--- src/rtl/xsync_chain.sv ---
// -----------------------------------------------------------------------------
// xsync_chain
//
// Purpose:
//   Behavioural model of a WIDTH-bit, STAGES-deep synchroniser with
//   metastability injection, used in place of a real synchroniser cell at a
//   clock-domain crossing when the netlist is instrumented for
//   X/metastability analysis.
//
//   Each bit carries a settle counter alongside its data in every stage.
//   A non-zero counter means the stage holds an unresolved value.
//   While the counter is non-zero, the next stage captures free random data
//   and inherits the counter minus one. An unresolved value therefore
//   ripples down the chain until it settles. If it is still unresolved in
//   the last stage, it escapes and is flagged on M.
//
// Optional feature (macro XSYNC_STATE_X_EN):
//   When defined, Q[i] is forced to X while M[i] is high, so escapes
//   propagate as X into downstream logic. M, T and the statistics counters
//   are identical in both builds.
//
// Ports:
//   CK         in   1               clock, rising edge
//   RS         in   1               asynchronous reset, active-low
//   D          in   WIDTH           data from the source domain
//   V          in   WIDTH           per-bit setup/hold violation at this edge
//   rD         in   WIDTH           free random data
//   rV         in   WIDTH           free random metastability enable per bit
//   rS         in   WIDTH*SETTLE_W  free random settle value per bit
//                                   (bit i uses [i*SETTLE_W +: SETTLE_W])
//   stats_clr  in   1               synchronous clear of statistics counters
//   Q          out  WIDTH           last-stage data
//   M          out  WIDTH           last-stage value unresolved (escape)
//   T          out  WIDTH           last-stage bit changed at latest edge
//   viol_cnt   out  CNT_W           edges with any V bit set (saturating)
//   esc_cnt    out  CNT_W           edges after which any M bit is set
//                                   (saturating)
// -----------------------------------------------------------------------------
module xsync_chain #(
  parameter int WIDTH      = 1,
  parameter int STAGES     = 2,
  parameter int SETTLE_W   = 3,
  parameter int MAX_SETTLE = 4,
  parameter int CNT_W      = 16
) (
  input  logic                         CK,
  input  logic                         RS,
  input  logic [WIDTH-1:0]             D,
  input  logic [WIDTH-1:0]             V,
  input  logic [WIDTH-1:0]             rD,
  input  logic [WIDTH-1:0]             rV,
  input  logic [WIDTH*SETTLE_W-1:0]    rS,
  input  logic                         stats_clr,
  output logic [WIDTH-1:0]             Q,
  output logic [WIDTH-1:0]             M,
  output logic [WIDTH-1:0]             T,
  output logic [CNT_W-1:0]             viol_cnt,
  output logic [CNT_W-1:0]             esc_cnt
);

  // Injected settle values above MAX_SETTLE are clamped to MAX_SETTLE.
  function automatic logic [SETTLE_W-1:0] clamp_settle(input logic [SETTLE_W-1:0] s);
    if (s > SETTLE_W'(MAX_SETTLE)) return SETTLE_W'(MAX_SETTLE);
    return s;
  endfunction

  // Saturating increment: the counter holds at all-ones and never wraps.
  function automatic logic [CNT_W-1:0] sat_inc(input logic [CNT_W-1:0] c);
    if (&c) return c;
    return c + CNT_W'(1);
  endfunction

  logic [STAGES-1:0][WIDTH-1:0]               r_data;
  logic [STAGES-1:0][WIDTH-1:0][SETTLE_W-1:0] r_cnt;
  logic [STAGES-1:0][WIDTH-1:0]               w_data_nxt;
  logic [STAGES-1:0][WIDTH-1:0][SETTLE_W-1:0] w_cnt_nxt;
  logic [WIDTH-1:0]                           r_t;
  logic [CNT_W-1:0]                           r_viol;
  logic [CNT_W-1:0]                           r_esc;
  logic [WIDTH-1:0]                           w_m;
  logic [WIDTH-1:0]                           w_m_nxt;

  // Next-state of the whole chain
  always_comb begin
    w_data_nxt = '0;
    w_cnt_nxt  = '0;
    // Stage 0: clean capture, clean random resolution, or injection.
    for (int i = 0; i < WIDTH; i++) begin
      if (!V[i]) begin
        w_data_nxt[0][i] = D[i];
        w_cnt_nxt[0][i]  = '0;
      end else begin
        w_data_nxt[0][i] = rD[i];
        w_cnt_nxt[0][i]  = rV[i] ? clamp_settle(rS[i*SETTLE_W +: SETTLE_W]) : '0;
      end
    end
    // Later stages: an unresolved predecessor hands on random data together
    // with one less cycle of remaining settle time. rD[i] is deliberately
    // shared by every stage capturing bit i at the same edge.
    for (int k = 1; k < STAGES; k++) begin
      for (int i = 0; i < WIDTH; i++) begin
        if (r_cnt[k-1][i] != '0) begin
          w_data_nxt[k][i] = rD[i];
          w_cnt_nxt[k][i]  = r_cnt[k-1][i] - SETTLE_W'(1);
        end else begin
          w_data_nxt[k][i] = r_data[k-1][i];
          w_cnt_nxt[k][i]  = '0;
        end
      end
    end
  end

  // Escape flags now (from state) and after the coming edge (from next-state).
  always_comb begin
    w_m     = '0;
    w_m_nxt = '0;
    for (int i = 0; i < WIDTH; i++) begin
      w_m[i]     = (r_cnt[STAGES-1][i] != '0);
      w_m_nxt[i] = (w_cnt_nxt[STAGES-1][i] != '0);
    end
  end

  always_ff @(posedge CK or negedge RS) begin
    if (!RS) begin
      r_data <= '0;
      r_cnt  <= '0;
      r_t    <= '0;
      r_viol <= '0;
      r_esc  <= '0;
    end else begin
      r_data <= w_data_nxt;
      r_cnt  <= w_cnt_nxt;
      r_t    <= w_data_nxt[STAGES-1] ^ r_data[STAGES-1];
      if (stats_clr) begin
        r_viol <= '0;
        r_esc  <= '0;
      end else begin
        if (|V)       r_viol <= sat_inc(r_viol);
        if (|w_m_nxt) r_esc  <= sat_inc(r_esc);
      end
    end
  end

`ifdef XSYNC_STATE_X_EN
  // Tie-X on escaped bits so the unresolved value poisons downstream logic.
  always_comb begin
    Q = '0;
    for (int i = 0; i < WIDTH; i++) begin
      Q[i] = w_m[i] ? 1'bx : r_data[STAGES-1][i];
    end
  end
`else
  assign Q = r_data[STAGES-1];
`endif

  assign M        = w_m;
  assign T        = r_t;
  assign viol_cnt = r_viol;
  assign esc_cnt  = r_esc;

endmodule
--- config.mk ---
export PLATFORM = asap7
export DESIGN_NAME = xsync_chain
export DESIGN_NICKNAME = d
export VERILOG_FILES = /design/src/rtl/xsync_chain.sv
export SDC_FILE = /design/constraint.sdc
export NUM_CORES = 1
export LEC_CHECK = 0
export BUFFER_PORTS_ARGS = -buffer_cell BUFx4_ASAP7_75t_R
export CAP_MARGIN = 15
export CORE_MARGIN = 1.5
export CORE_UTILIZATION = 40
export CORNER = BC
export CTS_BUF_LIST = BUFx16f_ASAP7_75t_R
export CTS_CLUSTER_DIAMETER = 20
export DETAILED_ROUTE_END_ITERATION = 16
export GPL_TIMING_DRIVEN = 1
export SYNTH_ARGS = -nofsm -noshare
export SYNTH_HDL_FRONTEND = slang
export SYNTH_SLANG_ARGS = --single-unit
export TNS_END_PERCENT = 10
--- constraint.sdc ---
# times in ps, capacitances in fF
create_clock -name CK -period 248 [get_ports CK]
set_input_delay 62 -clock CK [delete_from_list [all_inputs] [get_ports CK]]
set_output_delay 62 -clock CK [all_outputs]
set_load 1 [all_outputs]
--- asap7_excerpts/config.mk ---
# Excerpt of asap7/config.mk
# A value set with ?= is a default, which the design's own settings replace.
export DONT_USE_CELLS          = *x1p*_ASAP7* *xp*_ASAP7*
export DONT_USE_CELLS          += SDF* ICG*
export MIN_ROUTING_LAYER       ?= M2
export MIN_CLK_ROUTING_LAYER   ?= M4
export MAX_ROUTING_LAYER       ?= M7
--- asap7_excerpts/tech.lef ---
# Excerpt of asap7/lef/asap7_tech_1x_201209.lef
LAYER M1
  TYPE ROUTING ;
  DIRECTION VERTICAL ;
  PITCH 0.036 ;
  WIDTH 0.018 ;
END M1
LAYER M2
  TYPE ROUTING ;
  DIRECTION HORIZONTAL ;
  WIDTH 0.018 ;
  PITCH 0.045 0.036 ;
END M2
LAYER M3
  TYPE ROUTING ;
  DIRECTION VERTICAL ;
  PITCH 0.036 ;
  WIDTH 0.018 ;
END M3
LAYER M4
  TYPE ROUTING ;
  DIRECTION HORIZONTAL ;
  PITCH 0.048 ;
  WIDTH 0.024 ;
END M4
LAYER M5
  TYPE ROUTING ;
  DIRECTION VERTICAL ;
  PITCH 0.048 ;
  WIDTH 0.024 ;
END M5
LAYER M6
  TYPE ROUTING ;
  DIRECTION HORIZONTAL ;
  PITCH 0.064 ;
  WIDTH 0.032 ;
END M6
LAYER M7
  TYPE ROUTING ;
  DIRECTION VERTICAL ;
  PITCH 0.064 ;
  WIDTH 0.032 ;
  TYPE ROUTING ;
  DIRECTION VERTICAL ;
END M7
# Excerpt of asap7/lef/asap7sc7p5t_28_R_1x_220121a.lef
SITE asap7sc7p5t
  CLASS CORE ;
  SIZE 0.054 BY 0.270 ;
END asap7sc7p5t
--- asap7_excerpts/setRC.tcl ---
# Excerpt of asap7/setRC.tcl
# kohm/um and fF/um, for estimates until the routed wires are extracted.
set_layer_rc -layer M2 -resistance 4.62311E-02 -capacitance 1.84542E-01
set_layer_rc -layer M3 -resistance 3.63251E-02 -capacitance 1.53955E-01
set_layer_rc -layer M4 -resistance 2.03083E-02 -capacitance 1.89434E-01
set_layer_rc -layer M5 -resistance 1.93005E-02 -capacitance 1.71593E-01
set_layer_rc -layer M6 -resistance 1.18619E-02 -capacitance 1.76146E-01
set_layer_rc -layer M7 -resistance 1.25311E-02 -capacitance 1.47030E-01
set_wire_rc -signal -resistance 3.23151E-02 -capacitance 1.73323E-01
set_wire_rc -clock -resistance 5.13971E-02 -capacitance 1.44549E-01
--- asap7_excerpts/cells.lib ---
/* Excerpt of the cell library that the flow read, with its values unchanged. Cells: for some kinds
   of gate, the type with the most total area after synthesis of run 1. Some cells of the worst
   setup path after synthesis of run 1 are included. Delay tables are given for some arcs of that
   path, cut to the rows and columns near its slews and loads. The other tables are samples, cut to
   their first index points. Units and nominal conditions, the same in each file, are given once.
   Other cells, attributes and tables are omitted. */
/* asap7/lib/NLDM/asap7sc7p5t_INVBUF_RVT_FF_nldm_220122.lib.gz */
library (asap7sc7p5t_INVBUF_RVT_FF_nldm_211120) {
  delay_model : table_lookup;
  capacitive_load_unit (1,ff);
  leakage_power_unit : "1pW";
  time_unit : "1ps";
  voltage_unit : "1V";
  input_threshold_pct_fall : 50;
  input_threshold_pct_rise : 50;
  nom_temperature : 0;
  nom_voltage : 0.77;
  output_threshold_pct_fall : 50;
  output_threshold_pct_rise : 50;
  slew_lower_threshold_pct_fall : 10;
  slew_lower_threshold_pct_rise : 10;
  slew_upper_threshold_pct_fall : 90;
  slew_upper_threshold_pct_rise : 90;
  operating_conditions (PVT_0P77V_0C) {
    process : 1;
    temperature : 0;
    voltage : 0.77;
  }
  power_lut_template (power_template_7x7_x1) {
    variable_1 : input_transition_time;
    variable_2 : total_output_net_capacitance;
  }
  cell (INVx1_ASAP7_75t_R) {
    area : 0.04374;
    leakage_power () {
      value : 32.6162;
    }
    pin (Y) {
      direction : output;
      function : "!A";
      internal_power () {
        related_pin : "A";
        rise_power (power_template_7x7_x1) {
          index_1 ("5, 10");
          index_2 ("0.72, 1.44");
          values ( \
            "0.156114, 0.160783", \
            "0.150311, 0.153121" \
          );
        }
      }
    }
    pin (A) {
      direction : input;
      capacitance : 0.683716;
      rise_capacitance : 0.683678;
      fall_capacitance : 0.683716;
    }
  }
}
/* asap7/lib/NLDM/asap7sc7p5t_OA_RVT_FF_nldm_211120.lib.gz */
library (asap7sc7p5t_OA_RVT_FF_nldm_211120) {
  cell (OAI21x1_ASAP7_75t_R) {
    area : 0.11664;
    leakage_power () {
      value : 91.5746;
    }
    pin (Y) {
      direction : output;
      function : "(!A1 * !A2) + (!B)";
    }
    pin (A1) {
      direction : input;
      capacitance : 1.23921;
      rise_capacitance : 1.23921;
      fall_capacitance : 1.22492;
    }
    pin (A2) {
      direction : input;
      capacitance : 1.07892;
      rise_capacitance : 1.07761;
      fall_capacitance : 1.07892;
    }
    pin (B) {
      direction : input;
      capacitance : 1.37889;
      rise_capacitance : 1.37827;
      fall_capacitance : 1.37889;
    }
  }
}
/* asap7/lib/NLDM/asap7sc7p5t_SIMPLE_RVT_FF_nldm_211120.lib.gz */
library (asap7sc7p5t_SIMPLE_RVT_FF_nldm_250407) {
  lu_table_template (delay_template_7x7) {
    variable_1 : input_net_transition;
    variable_2 : total_output_net_capacitance;
  }
  cell (AND2x2_ASAP7_75t_R) {
    area : 0.08748;
    cell_leakage_power : 91.3895;
    leakage_power () {
      value : 91.3895;
    }
    pin (Y) {
      direction : output;
      function : "(A * B)";
      timing () {
        related_pin : "B";
        timing_sense : positive_unate;
        timing_type : combinational;
        cell_rise (delay_template_7x7) {
          index_1 ("5, 10");
          index_2 ("1.44, 2.88");
          values ( \
            "14.5526, 17.064", \
            "16.0074, 18.5079" \
          );
        }
      }
    }
    pin (A) {
      direction : input;
      capacitance : 0.565527;
      rise_capacitance : 0.565527;
      fall_capacitance : 0.554236;
    }
    pin (B) {
      direction : input;
      capacitance : 0.577011;
      rise_capacitance : 0.576139;
      fall_capacitance : 0.577011;
    }
  }
  cell (OR4x2_ASAP7_75t_R) {
    area : 0.11664;
    pin (Y) {
      direction : output;
      function : "(A) + (B) + (C) + (D)";
      timing () {
        related_pin : "B";
        timing_sense : positive_unate;
        timing_type : combinational;
        cell_fall (delay_template_7x7) {
          index_1 ("10, 20");
          index_2 ("2.88, 5.76, 11.52");
          values ( \
            "34.1029, 39.3493, 47.9398", \
            "36.2135, 41.4584, 50.0531" \
          );
        }
      }
    }
    pin (A) {
      direction : input;
      capacitance : 0.656953;
      rise_capacitance : 0.656953;
      fall_capacitance : 0.655805;
    }
    pin (B) {
      direction : input;
      capacitance : 0.61397;
      rise_capacitance : 0.602273;
      fall_capacitance : 0.61397;
    }
    pin (C) {
      direction : input;
      capacitance : 0.611683;
      rise_capacitance : 0.599487;
      fall_capacitance : 0.611683;
    }
    pin (D) {
      direction : input;
      capacitance : 0.629715;
      rise_capacitance : 0.616013;
      fall_capacitance : 0.629715;
    }
  }
  cell (XNOR2x2_ASAP7_75t_R) {
    area : 0.16038;
    cell_leakage_power : 154.365;
    leakage_power () {
      value : 154.365;
    }
    pin (Y) {
      direction : output;
      function : "(A * B) + (!A * !B)";
      timing () {
        related_pin : "B";
        timing_sense : non_unate;
        timing_type : combinational;
        cell_rise (delay_template_7x7) {
          index_1 ("5, 10, 20");
          index_2 ("1.44, 2.88");
          values ( \
            "20.2804, 22.5535", \
            "21.748, 24.0141", \
            "24.3823, 26.647" \
          );
        }
      }
    }
    pin (A) {
      direction : input;
      capacitance : 1.08224;
      rise_capacitance : 1.07583;
      fall_capacitance : 1.08224;
    }
    pin (B) {
      direction : input;
      capacitance : 1.01434;
      rise_capacitance : 1.01434;
      fall_capacitance : 0.918217;
    }
  }
}
/* asap7/lib/NLDM/asap7sc7p5t_SEQ_RVT_FF_nldm_220123.lib */
library (asap7sc7p5t_SEQ_RVT_FF_nldm_220123) {
  lu_table_template (delay_template_7x7) {
    variable_1 : input_net_transition;
    variable_2 : total_output_net_capacitance;
  }
  power_lut_template (passive_power_template_7x1) {
    variable_1 : input_transition_time;
  }
  cell (DFFASRHQNx1_ASAP7_75t_R) {
    area : 0.37908;
    leakage_power () {
      value : 190.671;
    }
    pin (QN) {
      direction : output;
      function : "IQN";
      timing () {
        related_pin : "CLK";
        timing_sense : non_unate;
        timing_type : rising_edge;
        cell_fall (delay_template_7x7) {
          index_1 ("5, 10");
          index_2 ("1.44, 2.88, 5.76");
          values ( \
            "40.4407, 46.7566, 56.3899", \
            "41.9779, 48.2945, 57.9249" \
          );
        }
      }
    }
    pin (CLK) {
      direction : input;
      capacitance : 0.503152;
      rise_capacitance : 0.503152;
      fall_capacitance : 0.502958;
      internal_power () {
        when : "(!D * !RESETN * !SETN * !QN)";
        rise_power (passive_power_template_7x1) {
          index_1 ("5, 10, 20");
          values ( \
            "0.3345, 0.32966, 0.324972" \
          );
        }
      }
    }
    pin (D) {
      direction : input;
      capacitance : 0.623429;
      rise_capacitance : 0.623429;
      fall_capacitance : 0.620511;
    }
    pin (RESETN) {
      direction : input;
      capacitance : 0.802909;
      rise_capacitance : 0.802909;
      fall_capacitance : 0.800303;
    }
    pin (SETN) {
      direction : input;
      capacitance : 1.16446;
      rise_capacitance : 1.16211;
      fall_capacitance : 1.16446;
    }
    ff (IQN,IQNN) {
      clear : "!SETN";
      clocked_on : "CLK";
      next_state : "!D";
      preset : "!RESETN";
    }
  }
}
### The excerpt's cells in the synthesized netlist of run 1

Cells by type
* DFFASRHQNx1: number 41, total area 15.542 µm²
* INVx1: number 41, total area 1.793 µm²
* XNOR2x2: number 11, total area 1.764 µm²
* OAI21x1: number 10, total area 1.166 µm²
* AND2x2: number 13, total area 1.137 µm²
* OR4x2: number 4, total area 0.467 µm²
* other types (21): number 92, total area 9.390 µm²
* total: number 212, total area 31.260 µm²

### Worst setup path after synthesis of run 1, arc by arc

No wires, ideal clock.

* kind: reg2reg
* clock arrival at the launching flip-flop: 0.0 ps

Arc by arc
* DFFASRHQNx1: timing arc CLK->QN, edge in and out rise->fall, input transition 0.0 ps, output load 3.03 fF, cell delay 45.7 ps, arrival at the output 45.7 ps
* OR4x2: timing arc D->Y, edge in and out fall->fall, input transition 27.6 ps, output load 2.98 fF, cell delay 38.3 ps, arrival at the output 84.1 ps
* OR4x2: timing arc B->Y, edge in and out fall->fall, input transition 16.3 ps, output load 3.58 fF, cell delay 36.7 ps, arrival at the output 120.8 ps
* OR3x4: timing arc C->Y, edge in and out fall->fall, input transition 17.8 ps, output load 1.52 fF, cell delay 34.8 ps, arrival at the output 155.6 ps
* XNOR2x2: timing arc B->Y, edge in and out fall->rise, input transition 12.2 ps, output load 0.58 fF, cell delay 21.0 ps, arrival at the output 176.5 ps
* AND2x2: timing arc B->Y, edge in and out rise->rise, input transition 6.6 ps, output load 0.62 fF, cell delay 13.6 ps, arrival at the output 190.1 ps

* arrival time: 190.1 ps
* data required time: 233.4 ps
* setup slack: 43.2 ps

==> impl_metrics.tcl, run 1 <==
set metrics [dict create \
    ys_ff_latch 41 \
    cts_tree "done" \
    num_rows 32 \
    vias 2194 \
    setup_slack_ps 25.9 \
    n_antenna_cell 0 \
    fin_area_sq_um 41.2 \
    cp_cell_sequence "OR4x2 > OR4x2 > OAI21x1 > NOR3x1 > OA211x2" \
    finalCriticalPeriod_ps 222 \
    drtIter0Drc 33 \
    cp_top_family "simple AND/OR/NAND/NOR gates" \
    yosys-top-cells-area "DFFASRHQNx1, INVx1, XNOR2x2, OAI21x1, AND2x2" \
    cts_buffer_depth 2 \
    worst_pin_slew_ps 78.4 \
    nets 313 \
    leakage_nw 21.5 \
    core_region_area_sq_um 76.0 \
    worst-path-buf-inv 0 \
    start_util 0.411 \
    fmax_ghz 4.50 \
    cts_resized 0 \
    setup_violations 0 \
    slowest_delay_ps 49 \
    cts_sinks 41 \
    slew_viol_final 0 \
    portBuffers 44 \
    io-pin-count 45 \
    dr.pass1.iters 4 \
    instances_no_fill 368 \
    dp_hpwl_um 470 \
    overflow 0 \
    yosysSeqAreaShare 0.497 \
    cts_hold_buf 0 \
    cts_buffers 5 \
    grt_pass1_wl_um 1000 \
    grt_setup_unrepaired "false" \
    drt-m2-wl_um 223 \
    critPathSlowestCell "DFFASRHQNx1" \
    syn_area_per_cell_sq_um 0.147 \
    status "completed" \
    cts_setup_buffers 0 \
    wire_per_inst_um 1.66 \
    utilization 0.542 \
    synthCells 212 \
    drive_gt1_frac 0.368 \
    preCtsSetupSlack_ps 30.3 \
    arrival_ps 248 \
    clk_pin_slew_worst_paths_ps 10 \
    wl_m4_um 56 \
    ys_types 27 \
    syn_area_sq_um 31.3 \
    finalSetupTns_ps 0 \
    crit_fanout 11 \
    min_path_type "input pin to async pin" \
    h-tree-depth 2 \
    die_y_um 11.8 \
    hold_violations 0 \
    worstPathRequired_ps 274 \
    endpoint_kind "flop" \
    drc_errors 0 \
    wirelength_um 610 \
    grt_max_degree 42 \
    vdd_drop_max_mv 6.16 \
    maxCapViolations 0 \
    path_common_cell "OR4x2" \
    dieArea_sq_um 140 \
    synth_top_area_frac 0.497 \
    wl_m3_um 307 \
    clk_latency_ps 32 \
    clockRootBuffer "BUFx16f" \
    grt_usage 0.0549 \
    slew_headroom 0.755 \
    worstSetupStartpointType "flop" \
    critical_path_class "flop to flop" \
    ys_warn_count 1 \
    routed_via_density 5.96 \
    die_w_um 11.8 \
    dpl.cell_count 360 \
    clock_skew_ps 2.65 \
    ant_nets 0 \
    syn_to_final_growth_pct 31.9 \
    synth_top_cell_by_area "DFFASRHQNx1" \
    gp_congestion 0.543 \
    place_area_sq_um 39.4 \
    timing.final.crit_share 0.896 \
    power.density_mw_per_mm2 12400 \
    grt_pass1_vias 2133 \
]
synth_stat cells:
cell and number:
DFFASRHQNx1 41, INVx1 41, AND2x2 13, XNOR2x2 11, AND3x1 10, OA21x2 10
OAI21x1 10, OA211x2 7, OR3x1 7, OR5x1 7, AO21x1 6, BUFx2 6
NOR2x1 6, OR4x1 5, NAND2x1 4, NOR3x1 4, OR2x2 4, OR4x2 4
AND4x1 3, AOI21x1 3, AND5x1 2, AOI211x1 2, OR3x4 2, BUFx6f 1
OR2x4 1, OR3x2 1, TIEHIx1 1
cells by family after synthesis:
kind of cell,Yosys count,share of synthesized area
AO/OA/AOI/OAI,38,0.135
AND/OR/NAND/NOR,73,0.234
other,1,0.00140
XOR/XNOR,11,0.0564
flip-flops,41,0.497
buffers and inverters,48,0.0760
report_power, final:
group	total [W]	internal [W]	switching (W)
clock	0.000301	0.000191	0.000110
sequential	0.000157	0.000153	0.00000458
combinational	0.0000548	0.0000255	0.0000293
total	0.000513	0.000369	0.000144
worst register-to-register path, stage delays in order, from the launching register on:
cell	delay [ps]
DFFASRHQNx1	49
OR4x2	39
OR4x2	38
OAI21x1	34
NOR3x1	27
OA211x2	27
per-stage QoR:
stage / hold WS (ps) / total power, W
floorplan: 42.5 / 0.000194
global placement: 44.5 / 0.000215
detailed placement: 44.8 / 0.000215
CTS: 44.3 / 0.000515
global route: 42.5 / 0.000525
finish: 42.3 / 0.000513
registers in the layout, indices dropped and copies added (netlist names):
name,flops
Q,1
T,1
r_data,1
viol_cnt,16
r_cnt,6
esc_cnt,16
path summary, 6_finish.rpt:
kind                             startpoint           to  slack (ps)  cells past startpoint
worst min register to register     r_cnt[2]     r_cnt[5]          44                      1
min in group CK                    r_cnt[2]     r_cnt[5]          44                      1
worst min-delay path                     RS   esc_cnt[2]          42                      1
max in group asynchronous                RS  viol_cnt[6]         185                      1
worst max register to register  viol_cnt[0]  viol_cnt[9]          26                      5
worst max-delay path            viol_cnt[0]  viol_cnt[9]          26                      5
layout make-up:
type	instances	area, sq um
Clock buffer	5	1.60
Inverter	41	1.79
Clock inverter	3	0.248
Multi-Input combinational cell	122	13.3
Tie cell	41	1.79
Fill cell	443	34.8
Tap cell	64	1.87
Sequential cell	41	15.5
Timing Repair Buffer	51	5.10
metal layers:
layer	GRT usage	vias up	part of all wire
M3	0.114	102	0.50
M1	-	849	-
M7	0	-	0
M5	0.0149	0	0.036
M4	0.0240	23	0.092
M6	0	0	0
M2	0.114	1220	0.37
layout by cell type (no fill, tap or decap), drive strengths merged:
cell type / n
BUF: 56
OA21: 10
AND4: 3
OAI21: 10
TIEHI: 41
NOR2: 6
AOI211: 2
XNOR2: 11
AO21: 6
AND2: 13
AND3: 10
NAND2: 4
NOR3: 4
OR3: 10
AND5: 2
OR4: 9
AOI21: 3
OR2: 5
DFFASRHQN: 41
INV: 44
OR5: 7
OA211: 7
Power figures use the tool's default switching activity.
==> run 2, diff against run 1 <==
--- a/config.mk
+++ b/config.mk
@@ -5,7 +5,6 @@
 export SDC_FILE = /design/constraint.sdc
 export NUM_CORES = 1
 export LEC_CHECK = 0
-export BUFFER_PORTS_ARGS = -buffer_cell BUFx4_ASAP7_75t_R
 export CAP_MARGIN = 15
 export CORE_MARGIN = 1.5
 export CORE_UTILIZATION = 40
@@ -13,7 +12,9 @@
 export CTS_BUF_LIST = BUFx16f_ASAP7_75t_R
 export CTS_CLUSTER_DIAMETER = 20
 export DETAILED_ROUTE_END_ITERATION = 16
+export DONT_BUFFER_PORTS = 1
 export GPL_TIMING_DRIVEN = 1
+export PLACE_DENSITY = 0.54
 export SYNTH_ARGS = -nofsm -noshare
 export SYNTH_HDL_FRONTEND = slang
 export SYNTH_SLANG_ARGS = --single-unit
==> constraint.sdc (replaced) <==
# times in ps, capacitances in fF
create_clock -name CK -period 255 [get_ports CK]
set_input_delay 63.75 -clock CK [delete_from_list [all_inputs] [get_ports CK]]
set_output_delay 63.75 -clock CK [all_outputs]
set_load 1 [all_outputs]
==> impl_metrics.tcl, run 2 (same netlist as run 1, synthesis figures left out) <==
set metrics [dict create \
    status "completed" \
    worstPathRequired_ps 281 \
    routed_via_density 6.34 \
    finalCriticalPeriod_ps 232 \
    dr.pass1.iters 3 \
    portBuffers 0 \
    seqPwrFrac 0.329 \
    wire_per_inst_um 1.88 \
    clk_pin_slew_worst_paths_ps 9 \
    dieArea_sq_um 140 \
    crit_start "viol_cnt[0]" \
    internal_power_w 0.000344 \
    clk_latency_ps 32 \
    clockRootBuffer "BUFx16f" \
    regToRegSetupSlack_ps 23 \
    cts_sinks 41 \
    hold_violations 0 \
    finalSetupTns_ps 0 \
    leakage_nw 16.4 \
    grt_usage 0.0539 \
    drc_errors 0 \
    vdd_drop_max_mv 4.22 \
    setup_violations 0 \
    core_region_area_sq_um 76.0 \
    place_area_sq_um 34.4 \
    n_antenna_cell 0 \
    drive_gt1_frac 0.240 \
    slew_headroom 0.602 \
    die_y_um 11.8 \
    wirelength_um 598 \
    grt_pass1_vias 1917 \
    syn_to_final_growth_pct 15.7 \
    worst_pin_slew_ps 127 \
    cts_setup_buffers 0 \
    sw_frac_of_total 0.264 \
    rr_startpoint "viol_cnt[0]" \
    vias 2017 \
    critical_path_class "flop to flop" \
    nets 263 \
    dp_hpwl_um 444 \
    grt_setup_unrepaired "false" \
    final_common_cell "INVx1" \
    cts_hold_buf 0 \
    num_rows 32 \
    fmax_ghz 4.31 \
    worstSetupStartpointType "flop" \
    clock_skew_ps 2.61 \
    grt_max_degree 42 \
    fin_area_sq_um 36.2 \
    p_sw_w 0.000123 \
    start_util 0.411 \
    crit_fanout 13 \
    drtIter0Drc 63 \
    final_cell_mix "INVx1, DFFASRHQNx1, TIEHIx1" \
    io-pin-count 45 \
    min_path_type "input pin to async pin" \
    cts_buffers 5 \
    cts_tree "done" \
    endpoint_kind "flop" \
    arrival_ps 258 \
    cts_buffer_depth 2 \
    p_comb_frac 0.069 \
    grt_pass1_wl_um 953 \
    maxCapViolations 0 \
    rr_worst_depth 5 \
    die_w_um 11.8 \
    power_frac_clock 0.603 \
    slew_viol_final 0 \
    power.density_mw_per_mm2 12900 \
    h-tree-depth 2 \
    gp_congestion 0.521 \
    timing.final.crit_share 0.910 \
    overflow 0 \
    ant_nets 0 \
    cts_resized 0 \
]
[run 2: cell types whose count changed in the layout (fill, tap and decap cells not counted), sizes merged]
cell / delta
BUF: -50
[run 2: metrics by stage]
step	setup WS, ps	hold WS [ps]	instances	util	power [W]
6_report	22.8	14.4	318	0.475	0.000467
5_1_grt	14.7	12.6	318	0.475	0.000482
4_1_cts	23.3	13.4	318	0.475	0.000472
3_5_place_dp	25.0	44.5	310	0.452	0.000188
3_3_place_gp	27.0	44.8	310	0.452	0.000188
2_1_floorplan	50.2	42.5	252	-	0.000189
[run 2: final timing paths]
path	end
worst max-delay path	viol_cnt[9]
min in group CK	viol_cnt[8]
worst min-delay path	esc_cnt[1]
max in group asynchronous	esc_cnt[12]
worst min register to register	r_cnt[5]
worst max register to register	viol_cnt[9]
[run 2: routing by layer]
| metal | part of all wire | wire (um) | track usage |
|---|---|---|---|
| M2 | 0.36 | 215 | 0.105 |
| M3 | 0.49 | 293 | 0.111 |
| M4 | 0.10 | 60 | 0.0301 |
| M5 | 0.047 | 28 | 0.0188 |
| M6 | 0 | 0 | 0 |
| M7 | 0 | 0 | 0 |
[run 2: layout make-up]
cell class	instances	area, sq um
tie	41	1.79
inverter	41	1.79
clock buffer	5	1.60
multi-input combinational	122	13.3
timing repair buffer	1	0.0875
fill	435	39.9
sequential	41	15.5
tap	64	1.87
clock inverter	3	0.175
[run 2: power by group through the flow]
| stage | sequential (W) | clock (W) | combinational (W) |
|---|---|---|---|
| 2_1_floorplan | 0.000156 | 0 | 0.0000333 |
| 3_3_place_gp | 0.000156 | 0 | 0.0000322 |
| 3_5_place_dp | 0.000156 | 0 | 0.0000323 |
| 4_1_cts | 0.000154 | 0.000286 | 0.0000323 |
| 5_1_grt | 0.000154 | 0.000294 | 0.0000341 |
| 6_report | 0.000154 | 0.000282 | 0.0000321 |
[run 2: worst max-delay path, stage by stage (launching register included)]
cell and delay (ps):
DFFASRHQNx1 49, OR4x2 40, OR4x2 38, OAI21x1 41, NOR3x1 28, OA211x2 28
==> run 3, diff against run 2 <==
--- a/config.mk
+++ b/config.mk
@@ -14,7 +14,7 @@
 export DETAILED_ROUTE_END_ITERATION = 16
 export DONT_BUFFER_PORTS = 1
 export GPL_TIMING_DRIVEN = 1
-export PLACE_DENSITY = 0.54
+export PLACE_DENSITY = 0.57
 export SYNTH_ARGS = -nofsm -noshare
 export SYNTH_HDL_FRONTEND = slang
 export SYNTH_SLANG_ARGS = --single-unit
==> impl_metrics.tcl, run 3 (same netlist as run 1, synthesis figures left out) <==
set metrics [dict create \
    finalCriticalPeriod_ps 233 \
    overflow 0 \
    drc_errors 0 \
    die_w_um 11.8 \
    dieArea_sq_um 140 \
    min_path_type "input pin to async pin" \
    regToRegSetupSlack_ps 22 \
    wire_per_inst_um 1.86 \
    final_cell_mix "DFFASRHQNx1, TIEHIx1, INVx1" \
    ff_latch_area_sq_um 15.5 \
    whs_ps 14.1 \
    setup_slack_ps 21.9 \
    clk_latency_ps 32 \
    wl_m3_um 291 \
    num_rows 32 \
    routed_via_density 6.28 \
    drtIter0Drc 45 \
    slowest_delay_ps 49 \
    cts_setup_buffers 0 \
    grt_pass1_wl_um 940 \
    critPathSlowestCell "DFFASRHQNx1" \
    grt_max_degree 42 \
    cp_cell_sequence "OR4x2 > OR4x2 > OAI21x1 > NOR3x1 > OA211x2" \
    status "completed" \
    cts_resized 0 \
    clk_pin_slew_worst_paths_ps 8 \
    wl_m4_um 62 \
    gp_congestion 0.546 \
    cts_hold_buf 0 \
    start_util 0.411 \
    finalSetupTns_ps 0 \
    maxCapViolations 0 \
    sw_frac_of_total 0.262 \
    grt_usage 0.0532 \
    clockRootBuffer "BUFx16f" \
    power_frac_clock 0.601 \
    p_sw_w 0.000122 \
    die_y_um 11.8 \
    grt_pass1_vias 1870 \
    cts_buffer_depth 2 \
    clock_skew_ps 2.00 \
    endpoint_kind "flop" \
    arrival_ps 260 \
    preCtsSetupSlack_ps 25.4 \
    h-tree-depth 2 \
    rr_worst_depth 5 \
    setup_violations 0 \
    multi_input_area_sq_um 13.3 \
    wirelength_um 591 \
    worstPathRequired_ps 281 \
    nets 263 \
    slew_headroom 0.614 \
    drt-m2-wl_um 209 \
    drive_gt1_frac 0.241 \
    syn_to_final_growth_pct 15.5 \
    slew_viol_final 0 \
    io-pin-count 45 \
    vias 1991 \
    seqPwrFrac 0.330 \
    vdd_drop_max_mv 3.96 \
    path_common_cell "OR4x2" \
    p_comb_frac 0.069 \
    power.density_mw_per_mm2 12900 \
    reg2reg_to "viol_cnt[9]" \
    worst_pin_slew_ps 123 \
    portBuffers 0 \
    power_w 0.000465 \
    dr.pass1.iters 2 \
    cts_buffers 5 \
    leakage_nw 16.4 \
    internal_power_w 0.000343 \
    core_region_area_sq_um 76.0 \
    worstSetupStartpointType "flop" \
    fmax_ghz 4.29 \
    cts_sinks 41 \
    grt_setup_unrepaired "false" \
    crit_fanout 13 \
    cts_tree "done" \
    num-fill-cells 376 \
    critical_path_class "flop to flop" \
    timing.final.crit_share 0.914 \
    dp_hpwl_um 441 \
    n_antenna_cell 0 \
    rr_startpoint "viol_cnt[0]" \
    hold_violations 0 \
    ant_nets 0 \
]
[run 3: cell count changes in the layout (fill, tap and decap cells not counted)]
cell / previous run / this run
INVx1: 42 / 41
[run 3: per-stage QoR]
step	cell area [sq um]	util	std cells
floorplan	33.0	-	252
global placement	34.4	0.452	310
detailed placement	34.4	0.452	310
CTS	36.1	0.475	317
global route	36.1	0.475	317
finish	36.1	0.475	317
[run 3: power groups by stage]
stage,registers [W],clock network (W),logic [W]
CTS,0.000154,0.000282,0.0000323
floorplan,0.000156,0,0.0000333
finish,0.000154,0.000279,0.0000321
global route,0.000154,0.000290,0.0000341
global placement,0.000156,0,0.0000323
detailed placement,0.000156,0,0.0000322
[run 3: area by class of cell]
| class | count | area share |
|---|---|---|
| multi-input cells | 122 | 0.368 |
| well taps | 64 | 0.0517 |
| clock buffers | 5 | 0.0444 |
| flip-flops and latches | 41 | 0.430 |
| clock inverters | 2 | 0.00363 |
| repair buffers | 1 | 0.00242 |
| tie cells | 41 | 0.0497 |
| inverters | 41 | 0.0497 |
[run 3: worst max-delay path by stage]
| stage | from | end | slack [ps] | depth (start not counted) |
|---|---|---|---|---|
| final | viol_cnt[0] | viol_cnt[9] | 22 | 5 |
| after global routing | viol_cnt[1] | viol_cnt[9] | 16 | 5 |
| after CTS | viol_cnt[0] | viol_cnt[9] | 24 | 5 |
| after detailed placement | viol_cnt[1] | viol_cnt[9] | 25 | 5 |
| after global placement | viol_cnt[0] | viol_cnt[9] | 27 | 5 |
| after floorplan | viol_cnt[0] | viol_cnt[13] | 50 | 5 |
[run 3: critical path: cells and delay by family, from the launching register on]
family | cells | cell delay, ps
flops | 1 | 49
compound gates | 2 | 69
simple gates | 3 | 106
[run 3: routing by layer]
metal	global-route usage	up-vias	part of all wire
M1	-	748	-
M2	0.106	1109	0.35
M5	0.0188	0	0.047
M6	0	0	0
M7	0	-	0
M4	0.0286	34	0.10
M3	0.107	100	0.49
